<file path="config.mk">
export PLATFORM = ihp-sg13g2
export DESIGN_NAME = alu_arbiter
export DESIGN_NICKNAME = d
export VERILOG_FILES = /design/src/rtl/alu_pkg.sv /design/src/rtl/alu.sv /design/src/rtl/alu_rsp_slot.sv /design/src/rtl/alu_arbiter.sv
export SDC_FILE = /design/constraint.sdc
export NUM_CORES = 1
export LEC_CHECK = 0
export CORE_ASPECT_RATIO = 1.75
export CORE_MARGIN = 25
export CORE_UTILIZATION = 45
export DETAILED_ROUTE_END_ITERATION = 8
export DONT_BUFFER_PORTS = 1
export PLACE_DENSITY_LB_ADDON = 0.05
export RECOVER_POWER = 50
export SLEW_MARGIN = 20
export SYNTH_ARGS = -nofsm -noshare
export SYNTH_HDL_FRONTEND = slang
export SYNTH_SLANG_ARGS = --single-unit
</file>
<file path="constraint.sdc">
create_clock -name clk -period 5.53 [get_ports clk]
set_clock_uncertainty 0.1 [all_clocks]
set_input_delay 0 -clock clk [delete_from_list [all_inputs] [get_ports clk]]
set_output_delay 0 -clock clk [all_outputs]
set_load 0.02 [all_outputs]
</file>
<file path="src/rtl/alu_pkg.sv">
// rtl/alu_pkg.sv - shared ALU op codes, width and legality helper
package alu_pkg;

  localparam int WIDTH = 32;

  localparam logic [2:0] ALU_AND = 3'b000;
  localparam logic [2:0] ALU_OR  = 3'b001;
  localparam logic [2:0] ALU_ADD = 3'b010;
  localparam logic [2:0] ALU_SUB = 3'b110;
  localparam logic [2:0] ALU_SLT = 3'b111;
  localparam logic [2:0] ALU_SLL = 3'b100;

  function automatic logic is_legal_op(input logic [2:0] op);
    case (op)
      ALU_AND, ALU_OR, ALU_ADD, ALU_SUB, ALU_SLT, ALU_SLL: is_legal_op = 1'b1;
      default:                                             is_legal_op = 1'b0;
    endcase
  endfunction

endpackage

</file>
<file path="src/rtl/alu.sv">
// rtl/alu.sv - combinational 32-bit ALU with zero and illegal-op flags
module alu
  import alu_pkg::*;
(
  input  logic [2:0]       op,
  input  logic [WIDTH-1:0] a,
  input  logic [WIDTH-1:0] b,
  output logic [WIDTH-1:0] result,
  output logic             zero,
  output logic             err
);

  always_comb begin
    result = '0;
    case (op)
      ALU_AND: result = a & b;
      ALU_OR:  result = a | b;
      ALU_ADD: result = a + b;
      ALU_SUB: result = a - b;
      ALU_SLT: result = {{(WIDTH-1){1'b0}}, (a < b)};
      ALU_SLL: result = a << b[4:0];
      default: result = '0;
    endcase
  end

  assign zero = (result == '0);
  assign err  = !is_legal_op(op);

endmodule

</file>
<file path="src/rtl/alu_rsp_slot.sv">
// rtl/alu_rsp_slot.sv - per-requester registered response holding slot
module alu_rsp_slot
  import alu_pkg::*;
(
  input  logic             clk,
  input  logic             reset,
  input  logic             load,
  input  logic [WIDTH-1:0] ld_result,
  input  logic             ld_zero,
  input  logic             ld_err,
  input  logic             rsp_ready,
  output logic             rsp_valid,
  output logic [WIDTH-1:0] rsp_result,
  output logic             rsp_zero,
  output logic             rsp_err
);

  // A load wins over a drain so back-to-back results keep valid high.
  always_ff @(posedge clk or posedge reset) begin
    if (reset) begin
      rsp_valid  <= 1'b0;
      rsp_result <= '0;
      rsp_zero   <= 1'b0;
      rsp_err    <= 1'b0;
    end else if (load) begin
      rsp_valid  <= 1'b1;
      rsp_result <= ld_result;
      rsp_zero   <= ld_zero;
      rsp_err    <= ld_err;
    end else if (rsp_ready) begin
      rsp_valid  <= 1'b0;
    end
  end

endmodule

</file>
<file path="src/rtl/alu_arbiter.sv">
// rtl/alu_arbiter.sv - round-robin sharing of one ALU between two requesters
module alu_arbiter #(
  parameter int WIDTH   = 32,
  parameter int RR_INIT = 0
) (
  input  logic             clk,
  input  logic             reset,
  input  logic             m0_req_valid,
  output logic             m0_req_ready,
  input  logic [2:0]       m0_op,
  input  logic [WIDTH-1:0] m0_a,
  input  logic [WIDTH-1:0] m0_b,
  output logic             m0_rsp_valid,
  input  logic             m0_rsp_ready,
  output logic [WIDTH-1:0] m0_rsp_result,
  output logic             m0_rsp_zero,
  output logic             m0_rsp_err,
  input  logic             m1_req_valid,
  output logic             m1_req_ready,
  input  logic [2:0]       m1_op,
  input  logic [WIDTH-1:0] m1_a,
  input  logic [WIDTH-1:0] m1_b,
  output logic             m1_rsp_valid,
  input  logic             m1_rsp_ready,
  output logic [WIDTH-1:0] m1_rsp_result,
  output logic             m1_rsp_zero,
  output logic             m1_rsp_err
);

  logic             prio;
  logic             free0, free1, elig0, elig1, grant0, grant1;
  logic [2:0]       alu_op;
  logic [WIDTH-1:0] alu_a, alu_b, alu_result;
  logic             alu_zero, alu_err;

  // A slot whose response drains this cycle can accept a new result.
  assign free0 = !m0_rsp_valid || m0_rsp_ready;
  assign free1 = !m1_rsp_valid || m1_rsp_ready;
  assign elig0 = m0_req_valid && free0;
  assign elig1 = m1_req_valid && free1;

  assign grant0 = elig0 && (!elig1 || (prio == 1'b0));
  assign grant1 = elig1 && (!elig0 || (prio == 1'b1));

  assign m0_req_ready = grant0;
  assign m1_req_ready = grant1;

  always_ff @(posedge clk or posedge reset) begin
    if (reset)       prio <= 1'(RR_INIT);
    else if (grant0) prio <= 1'b1;
    else if (grant1) prio <= 1'b0;
  end

  always_comb begin
    alu_op = 3'b000;
    alu_a  = '0;
    alu_b  = '0;
    if (grant0) begin
      alu_op = m0_op;
      alu_a  = m0_a;
      alu_b  = m0_b;
    end else if (grant1) begin
      alu_op = m1_op;
      alu_a  = m1_a;
      alu_b  = m1_b;
    end
  end

  alu u_alu (
    .op     (alu_op),
    .a      (alu_a),
    .b      (alu_b),
    .result (alu_result),
    .zero   (alu_zero),
    .err    (alu_err)
  );

  alu_rsp_slot u_slot0 (
    .clk        (clk),
    .reset      (reset),
    .load       (grant0),
    .ld_result  (alu_result),
    .ld_zero    (alu_zero),
    .ld_err     (alu_err),
    .rsp_ready  (m0_rsp_ready),
    .rsp_valid  (m0_rsp_valid),
    .rsp_result (m0_rsp_result),
    .rsp_zero   (m0_rsp_zero),
    .rsp_err    (m0_rsp_err)
  );

  alu_rsp_slot u_slot1 (
    .clk        (clk),
    .reset      (reset),
    .load       (grant1),
    .ld_result  (alu_result),
    .ld_zero    (alu_zero),
    .ld_err     (alu_err),
    .rsp_ready  (m1_rsp_ready),
    .rsp_valid  (m1_rsp_valid),
    .rsp_result (m1_rsp_result),
    .rsp_zero   (m1_rsp_zero),
    .rsp_err    (m1_rsp_err)
  );

endmodule
</file>
# Yosys cells after proc, flatten, opt, wreduce, memory -nomap -nowiden
# Cells that the tools add are included.
[classes]
addsub = 2
multipliers = 0
n_div = 0
order_cmp = 1
eq_ne = 5
n_shift = 1
muxes = 14
n_bitwise = 3
n_reduce_logical = 19
[op_table]
columns = ["cell", "count"]
rows = [
  ["$pmux 32 s6", 1],
  ["$mux 32", 4],
  ["$add 32x32->32", 1],
  ["$and 32x32->32", 1],
  ["$logic_not 32->1", 1],
  ["$lt 32x32->1", 1],
  ["$or 32x32->32", 1],
  ["$shl 32x5->32", 1],
  ["$sub 32x32->32", 1],
  ["$eq 3x3->1 const B", 3],
  ["$mux 1", 7],
  ["$mux 3", 2],
  ["$reduce_bool 2->1", 3],
  ["$reduce_or 6->1", 1],
  ["$logic_not 1->1", 5],
  ["$logic_and 1x1->1", 4],
  ["$logic_or 1x1->1", 4],
  ["$eq 3x1->1 const B", 1],
  ["$eq 3x2->1 const B", 1],
  ["$logic_not 3->1", 1],
  ["$not 1->1", 1],
]
[word_totals]
ff_bits = 71
latch_bits = 0
mem_bits_rw = 0
rom_bits = 0
inputBits = 140
out_inout_bits = 72
memories = 0

# Longest topological paths before layout
# Gate-level depths: netlist of run 1.
[depth]
word_depth = 12
depth_mapped = 31
mapped_depth_nobuf = 19

# Cells and area by module
# From an unflattened synthesis of run 1, not the netlist that was laid out.
[unflattened]
cells_unflattened = 1818
hier_area_um2 = 22397.0
[modules_own_cells]
columns = ["module", "n_inst", "cells_per_inst", "area_per_inst_um2", "seq_area_each_um2"]
rows = [
  ["alu", 1, 1239, 12644.6, 0.0],
  ["alu_rsp_slot", 2, 76, 2545.6, 1714.6],
  ["alu_arbiter", 1, 427, 4661.2, 49.0],
]

# Least setup slack after synthesis of run 1
# Ideal clock, no wire load.
[synth_path]
kind = "register to register"
from = "register u_slot1.rsp_valid"
to = "register u_slot0.rsp_zero"
t_arrival_ns = 3.099
setup_slack_ns = 2.204
stages_incl_launch_ff = 29
path_buffers = 9
cell_sequence = "dfrbpq_1 buf_8 nand2b_2 buf_8 nand2_2 a21o_2 buf_8 inv_4 buf_16 buf_16 a22oi_1 buf_4 a221oi_1 o21ai_1 nand4_1 buf_4 a21o_1 buf_4 a221oi_1 buf_4 mux2_1 nor4_2 nand4_1 nor4_2 and4_1 and4_1 and4_1 nand3b_1 o21ai_1"
[synth_via]
elab_chain_cells = 10
[synth_lines]
columns = ["element", "line_no", "rtl"]
rows = [
  ["start, declared", "alu_rsp_slot.sv:12", "output logic rsp_valid,"],
  ["start signal, assigned", "alu_rsp_slot.sv:21", "rsp_valid <= 1'b0;"],
  ["start signal, assigned", "alu_rsp_slot.sv:26", "rsp_valid <= 1'b1;"],
  ["start signal, assigned", "alu_rsp_slot.sv:31", "rsp_valid <= 1'b0;"],
  ["$logic_not 1->1 *", "alu_arbiter.sv:38", "assign free1 = !m1_rsp_valid || m1_rsp_ready;"],
  ["$logic_or 1x1->1 *", "alu_arbiter.sv:38", ""],
  ["$logic_and 1x1->1 *", "alu_arbiter.sv:40", "assign elig1 = m1_req_valid && free1;"],
  ["$logic_not 1->1", "alu_arbiter.sv:42", "assign grant0 = elig0 && (!elig1 || (prio == 1'b0));"],
  ["$logic_or 1x1->1", "alu_arbiter.sv:42", ""],
  ["$logic_and 1x1->1", "alu_arbiter.sv:42", ""],
  ["$mux 32 or $mux 3 (tied branches)", "alu_arbiter.sv:58", "if (grant0) begin"],
  ["$sub 32x32->32, or another cell as far along", "alu.sv:19", "ALU_SUB: result = a - b;"],
  ["$pmux 32 s6", "alu.sv:15", "case (op)"],
  ["$logic_not 32->1", "alu.sv:26", "assign zero = (result == '0);"],
  ["end signal, assigned", "alu_rsp_slot.sv:28", "rsp_zero <= ld_zero;"],
  ["end, declared", "alu_rsp_slot.sv:14", "output logic rsp_zero,"],
]
# Mark *: on every way between the ends. The rest lies on a longest branch, timed or not.
# A chain may end at the register's enable or synchronous reset.

# Worst setup path in the final report of run 1
# Ends and elaborated chain as after synthesis.

==> summary.md, run 1 <==
| Metric | Value |
|---|---|
| Outcome | `finished, violations left` |
| Violated checks | `max-fanout violations` |
| Pre-antenna DRT Iters | `5` |
| # diodes | `0` |
| Post-Syn Area per Cell | `12.2 um^2` |
| Total power | `3.39 mW` |
| Total number of vias | `13236` |
| Pwr dens | `166 nW/um^2` |
| Arr. time, crit path | `4740 ps` |
| DR vias/cell | `7.86` |
| Crit path max-delay family | `simple AND/OR/NAND/NOR gates` |
| H-tree depth | `4` |
| CP Launch Type | `flop` |
| Highest net fanout along the worst path | `8` |
| Count of input and output buffers | `0` |
| RSZ-0062 raised after global routing | `no` |
| Syn nets | `1881` |
| Ports | `212` |
| Class of the worst hold path | `in -> async` |
| Core Box Area | `46400 um^2` |
| WS Path Type | `reg -> reg` |
| Max-fanout violation count | `1` |
| CTS-repair resized insts | `0` |
| Max Cap Viol | `0` |
| Worst-margin pin slew | `848 ps` |
| Row count | `75` |
| Post-route ant nets | `0` |
| Initial Util | `0.459` |
| Post-synthesis cell count | `1741` |
| Metal3 WL post-DR | `28200 um` |
| # clock sinks | `71` |
| Final setup viols | `0` |
| LEAKAGE | `1680 nW` |
| Die area | `72400 um^2` |
| Slew Limit Headroom | `0.662` |
| Worst Path Buf+Inv | `5` |
| FF+latch count, synth | `71` |
| DP Wirelength | `60000 um` |
| Clk slew on worst S/H paths | `30 ps` |
| Congestion Overflow GR | `0` |
| YS warnings | `1` |
| Cts bufs inserted | `17` |
| First-pass GRT wire length | `99700 um` |
| Layout area overhead | `-3.75%` |
| Distinct cells, synth | `45` |
| Sequential fraction of the synthesis area | `0.163` |
| Worst path most repeated cell | `buf_1` |
| Vias in the first global route | `12303` |
| DRT Metal2 WL | `34300 um` |
| GRT Overall Usage | `0.126` |
| Reg area | `3480 um^2` |
| Max Slew Vio Count | `0` |
| Post-CTS Setup Bufs | `0` |
| Multi-input combinational cell area | `14500 um^2` |
| Critical Path End Type | `flop` |
| Crit-path cells | `nand2b_2 > buf_1 > nand2_2 > a21o_2 > inv_4 > buf_1 > buf_1 > a22oi_1 > buf_1 > nand2b_1 > a221oi_1 > nor4_2 > nor4_2 > and4_1 > a221oi_1 > nor3_1 > a21o_1 > a22oi_1 > xor2_1 > a221oi_1 > and4_1 > nand3b_1 > o21ai_1` |
| Nets | `1818` |
| Share of layout cells above drive strength 1 | `0.0386` |
| Initial DRC count | `1178` |
| Slowest CP cell | `a221oi_1` |
| Routed length per instance | `41.7 um` |
| Mapped cell area | `21300 um^2` |
| Max incr delay on CP | `530 ps` |
| Total Wirelength | `70300 um` |
| CTS tree | `built` |
| F_max | `210 MHz` |
| Data required, critical path | `5520 ps` |
| Pin count of the biggest net entering global routing | `25` |
| Period minus WS final | `4750 ps` |
| CTS root buffer | `buf_16` |
| Drc violations | `0` |
| Final Non-Filler Cells | `1685` |
| Wire length on Metal4 | `7740 um` |
| Routability cong. | `0.613` |
| Number of hold buffers added after CTS | `6` |
| Die width | `214 um` |
| Worst-Skew Late Latency | `230 ps` |
| Top Metal Used | `Metal5` |
| Hold Fails Final Rpt | `0` |
| VDD IR max | `4340 uV` |
| Filler cell count in the final layout | `3053` |
| Initial antenna violation count | `0` |
| Placed instance count | `1653` |
| Sum Neg Setup Slack | `0 ps` |
| # Taps | `0` |
| Chip Height | `338 um` |
| Final period utilization | `0.860` |
| Max Buffers Root-to-Sink | `2` |
[routing by layer]
layer	up-vias	GRT usage
Metal3	687	0.175
Metal5	-	0
Metal1	6143	-
Metal4	11	0.0210
Metal2	6395	0.326
[worst register-to-register path, stage by stage, from the launching register on]
cell	delay, ps
dfrbpq_1	210
nand2b_2	130
buf_1	150
nand2_2	60
a21o_2	100
inv_4	70
buf_1	140
buf_1	160
a22oi_1	300
buf_1	270
nand2b_1	160
a221oi_1	530
nor4_2	160
nor4_2	380
and4_1	280
a221oi_1	130
nor3_1	200
a21o_1	170
a22oi_1	100
xor2_1	140
a221oi_1	270
and4_1	240
nand3b_1	90
o21ai_1	90
[layout make-up]
class | count | area share
clock inverters | 9 | 0.00239
multi-input cells | 1360 | 0.709
flip-flops and latches | 71 | 0.170
inverters | 46 | 0.0137
clock buffers | 17 | 0.0376
repair buffers | 182 | 0.0671
[Yosys cell counts, drive strengths merged]
master,number,share of area
and3,8,0.0048
nor2b,20,0.0090
and4,19,0.013
xnor2,30,0.020
nand4,24,0.012
nand3,48,0.020
or3,9,0.0054
dfrbpq,71,0.16
a221oi,103,0.070
a22oi,74,0.038
nor3,47,0.021
or2,48,0.020
nand3b,7,0.0042
inv,46,0.013
o21ai,136,0.058
and2,45,0.019
a21o,32,0.019
mux2,57,0.049
mux4,27,0.048
or4,7,0.0048
nand2,170,0.059
xor2,11,0.0075
a21oi,157,0.068
nand2b,40,0.018
nor4,32,0.020
nor2,209,0.073
buf,264,0.14
[report_power, final]
part	switching (mW)	internal, mW	total, mW
clock	0.190	0.447	0.639
combinational	1.04	0.568	1.60
sequential	0.202	0.950	1.15
total	1.43	1.96	3.39
[cells in the final DEF, fill, tap and decap left out, types with 43 or more instances in the layout]
master / n
a221oi_1: 103
nand2_1: 165
nand3_1: 48
nor2_1: 197
buf_1: 176
a22oi_1: 74
o21ai_1: 136
nor3_1: 43
dfrbpq_1: 71
inv_1: 50
mux2_1: 57
a21oi_1: 152
or2_1: 48
and2_1: 44
[stage by stage]
| stage | setup WS, ps | hold slack (ps) | utilization | cell area, um^2 |
|---|---|---|---|---|
| finish | 776 | 96.2 | 0.442 | 20500 |
| global route | 470 | 54.9 | 0.442 | 20500 |
| CTS | 853 | 27.3 | 0.442 | 20500 |
| detailed placement | 884 | 96.0 | 0.422 | 19600 |
| global placement | 1020 | 97.6 | 0.422 | 19600 |
| floorplan | 2200 | 98.5 | - | 21300 |
[path summary, 6_finish.rpt]
path,start,to,slack (ps),depth (start not counted)
worst max-delay path,u_slot1.rsp_valid,u_slot0.rsp_zero,780,23
worst min-delay path,reset,u_slot1.rsp_result[6],100,2
worst max register to register,u_slot1.rsp_valid,u_slot0.rsp_zero,780,23
worst min register to register,u_slot0.rsp_result[25],u_slot0.rsp_result[25],260,2
max in group asynchronous,reset,u_slot1.rsp_result[24],4710,4
min in group clk,m1_rsp_ready,u_slot0.rsp_valid,130,4
[cells by family (layout without fill, tap and decap cells)]
family,after synthesis,in the layout,share of synthesized area
compound gates,502,502,0.253
xor+xnor,41,41,0.0280
buf+inv,310,254,0.154
flops,71,71,0.163
mux,84,84,0.0969
simple gates,733,733,0.305
[registers in the layout (all words and copies together) (netlist names)]
signal              flops
u_slot0.rsp_result     32
u_slot1.rsp_result     32
prio                    1
u_slot0.rsp_err         1
u_slot0.rsp_valid       1
u_slot0.rsp_zero        1
u_slot1.rsp_err         1
u_slot1.rsp_valid       1
u_slot1.rsp_zero        1
Note: power is estimated with default switching activity, not from simulation.
==> inputs of run 2 (changes only) <==
--- a/config.mk
+++ b/config.mk
@@ -5,9 +5,11 @@
 export SDC_FILE = /design/constraint.sdc
 export NUM_CORES = 1
 export LEC_CHECK = 0
+export ABC_AREA = 1
 export CORE_ASPECT_RATIO = 1.75
 export CORE_MARGIN = 25
 export CORE_UTILIZATION = 45
+export CTS_CLUSTER_DIAMETER = 150
 export DETAILED_ROUTE_END_ITERATION = 8
 export DONT_BUFFER_PORTS = 1
 export PLACE_DENSITY_LB_ADDON = 0.05
==> run 2 against run 1 <==
Against the previous run:
- the run still ends with max-fanout violations unresolved
- maximum frequency up 5.9%
- hold slack worse by 70 ps
- wire length down 33%
- utilization up 4.6 points
- final cell count down 12%
- worst setup slack better by 260 ps
==> summary.md, run 2 <==
| Metric | Value |
|---|---|
| Commonest non-fill, non-tap cell in the layout | `nand2_1` |
| Core Box Area | `32800 um^2` |
| Highest net fanout along the worst path | `8` |
| Max-fanout violation count | `1` |
| Synth top cells by count | `nand2_1, nor2_1, inv_1, a21oi_1, nand3_1` |
| Clk slew on worst S/H paths | `30 ps` |
| DR vias/cell | `6.57` |
| Sequential fraction of the synthesis area | `0.230` |
| Post-Syn Area per Cell | `10.7 um^2` |
| Post-CTS Setup Bufs | `0` |
| Number of hold buffers added after CTS | `6` |
| LEAKAGE | `1100 nW` |
| Top flop regs | `u_slot0.rsp_result x32, u_slot1.rsp_result x32` |
| Total number of vias | `9736` |
| CP Launch Type | `flop` |
| VDD IR max | `13300 uV` |
| Total Wirelength | `47400 um` |
| Worst path most repeated cell | `nand2_2` |
| Row count | `63` |
| CTS tree | `built` |
| Cts bufs inserted | `17` |
| YS warnings | `1` |
| Pin count of the biggest net entering global routing | `17` |
| Pwr dens | `177 nW/um^2` |
| Violated checks | `max-fanout violations` |
| Placed cell area | `15100 um^2` |
| H-tree depth | `4` |
| Slew Limit Headroom | `0.838` |
| Post-route ant nets | `0` |
| # diodes | `0` |
| Final setup margin | `1040 ps` |
| Data required, critical path | `5590 ps` |
| Routing usage on Metal3 | `0.156` |
| GRT Overall Usage | `0.114` |
| Most area-consuming cells after synthesis | `dfrbpq_1, nand2_1, nor2_1, a21oi_1, inv_1` |
| GRT Metal4 Usage | `0.00578` |
| Class of the worst hold path | `in -> reg` |
| Post-synthesis cell count | `1417` |
| Grt peak-use layer | `Metal2` |
| Sum Neg Setup Slack | `0 ps` |
| Max Buffers Root-to-Sink | `2` |
| Yosys top cell area share | `0.230` |
| Nets | `1614` |
| Critical Path End Type | `flop` |
| Worst-Skew Late Latency | `280 ps` |
| Congestion Overflow GR | `0` |
| Drc violations | `0` |
| Distinct cells, synth | `35` |
| Worst slack, placed | `1090 ps` |
| Wire length on Metal4 | `3550 um` |
| Filler cell count in the final layout | `2153` |
| WS Path Type | `reg -> reg` |
| Pre-antenna DRT Iters | `5` |
| FF+latch count, synth | `71` |
| Metal2 Use GR | `0.312` |
| DP Wirelength | `41500 um` |
| Die area | `55200 um^2` |
| CTS root buffer | `buf_8` |
| Layout area overhead | `5.62%` |
| Top FF cell, synth | `dfrbpq_1` |
| Worst-margin pin slew | `407 ps` |
| Syn nets | `1557` |
| Metal3 WL post-DR | `18800 um` |
| Chip Height | `293 um` |
| Final instance area | `16000 um^2` |
| Max Cap Viol | `0` |
| CTS-repair resized insts | `0` |
| Final setup viols | `0` |
| Initial DRC count | `791` |
| Ports | `212` |
| Routability cong. | `0.572` |
| Share of layout cells above drive strength 1 | `0.0797` |
| Outcome | `finished, violations left` |
| Period minus WS final | `4490 ps` |
| Most numerous cell in the Yosys netlist | `nand2_1` |
| Hold Fails Final Rpt | `0` |
| Max incr delay on CP | `240 ps` |
| First-pass GRT wire length | `69300 um` |
| Slowest CP cell | `dfrbpq_1` |
| Post-synth top area cell | `dfrbpq_1` |
| Final period utilization | `0.812` |
| Arr. time, crit path | `4550 ps` |
| Initial Util | `0.461` |
| Max Slew Vio Count | `0` |
| # clock sinks | `71` |
| DRT Metal2 WL | `25000 um` |
| Die width | `189 um` |
| RSZ-0062 raised after global routing | `no` |
| # Taps | `0` |
| Commonest non-fill, non-tap cells in the layout | `nand2_1, nor2_1, inv_1` |
| Count of input and output buffers | `0` |
| Initial antenna violation count | `0` |
| Mapped cell area | `15100 um^2` |
| Routed length per instance | `32.0 um` |
| R2r setup slk | `1040 ps` |
| Vias in the first global route | `9105` |
| F_max | `223 MHz` |
-- run 2: cell count changes in the layout (fill, tap and decap cells not counted), moves of 47 or more --
cell / change
inv_1: +134
a221oi_1: -91
nand2_1: +83
buf_1: -72
nand2_2: +62
nand3_1: +56
or2_1: -47
-- run 2: cell type report --
class / count / area, um^2 / area share
multi-input cells: 1085 / 9780 / 0.612
flip-flops and latches: 71 / 3480 / 0.218
repair buffers: 110 / 853 / 0.0533
clock buffers: 17 / 749 / 0.0469
clock inverters: 9 / 49.0 / 0.00306
inverters: 189 / 1080 / 0.0675
-- run 2: routing by layer --
layer	up-vias	part of all wire
Metal2	4537	0.53
Metal3	384	0.40
Metal4	4	0.075
Metal5	-	0.0011
Metal1	4811	-
-- run 2: path summary, 6_finish.rpt --
path | start | end | cells past startpoint
min | m1_req_valid | u_slot1.rsp_zero | 5
max reg2reg | u_slot0.rsp_valid | u_slot0.rsp_zero | 51
max | u_slot0.rsp_valid | u_slot0.rsp_zero | 51
min in group asynchronous | reset | u_slot1.rsp_result[24] | 2
min reg2reg | u_slot0.rsp_result[24] | u_slot0.rsp_result[24] | 2
max in group asynchronous | reset | u_slot1.rsp_result[10] | 5
-- run 2: cell families after synthesis --
family | Yosys count | share of synthesized area
mux | 32 | 0.0388
compound gates | 335 | 0.216
simple gates | 712 | 0.385
flops | 71 | 0.230
buf+inv | 261 | 0.124
xor+xnor | 6 | 0.00575
-- run 2: per-stage QoR --
stage | hold WS, ps | instances | total power, mW | util
after floorplan | 20.3 | 1417 | 1.89 | -
after global placement | 34.1 | 1449 | 2.21 | 0.460
after detailed placement | 35.7 | 1449 | 2.21 | 0.460
after CTS | 47.0 | 1481 | 2.86 | 0.487
after global routing | 99.8 | 1481 | 3.03 | 0.487
final | 26.2 | 1481 | 2.83 | 0.487
-- run 2: power breakdown --
part,internal (mW),total (mW),switching [mW]
sequential,0.960,1.17,0.210
combinational,0.347,1.04,0.689
clock,0.438,0.627,0.188
-- run 2: worst max-delay path: cells and delay by family, from the launching register on --
kind | cells | cell delay (ps)
flops | 1 | 240
buf+inv | 4 | 530
compound gates | 1 | 150
simple gates | 46 | 3340
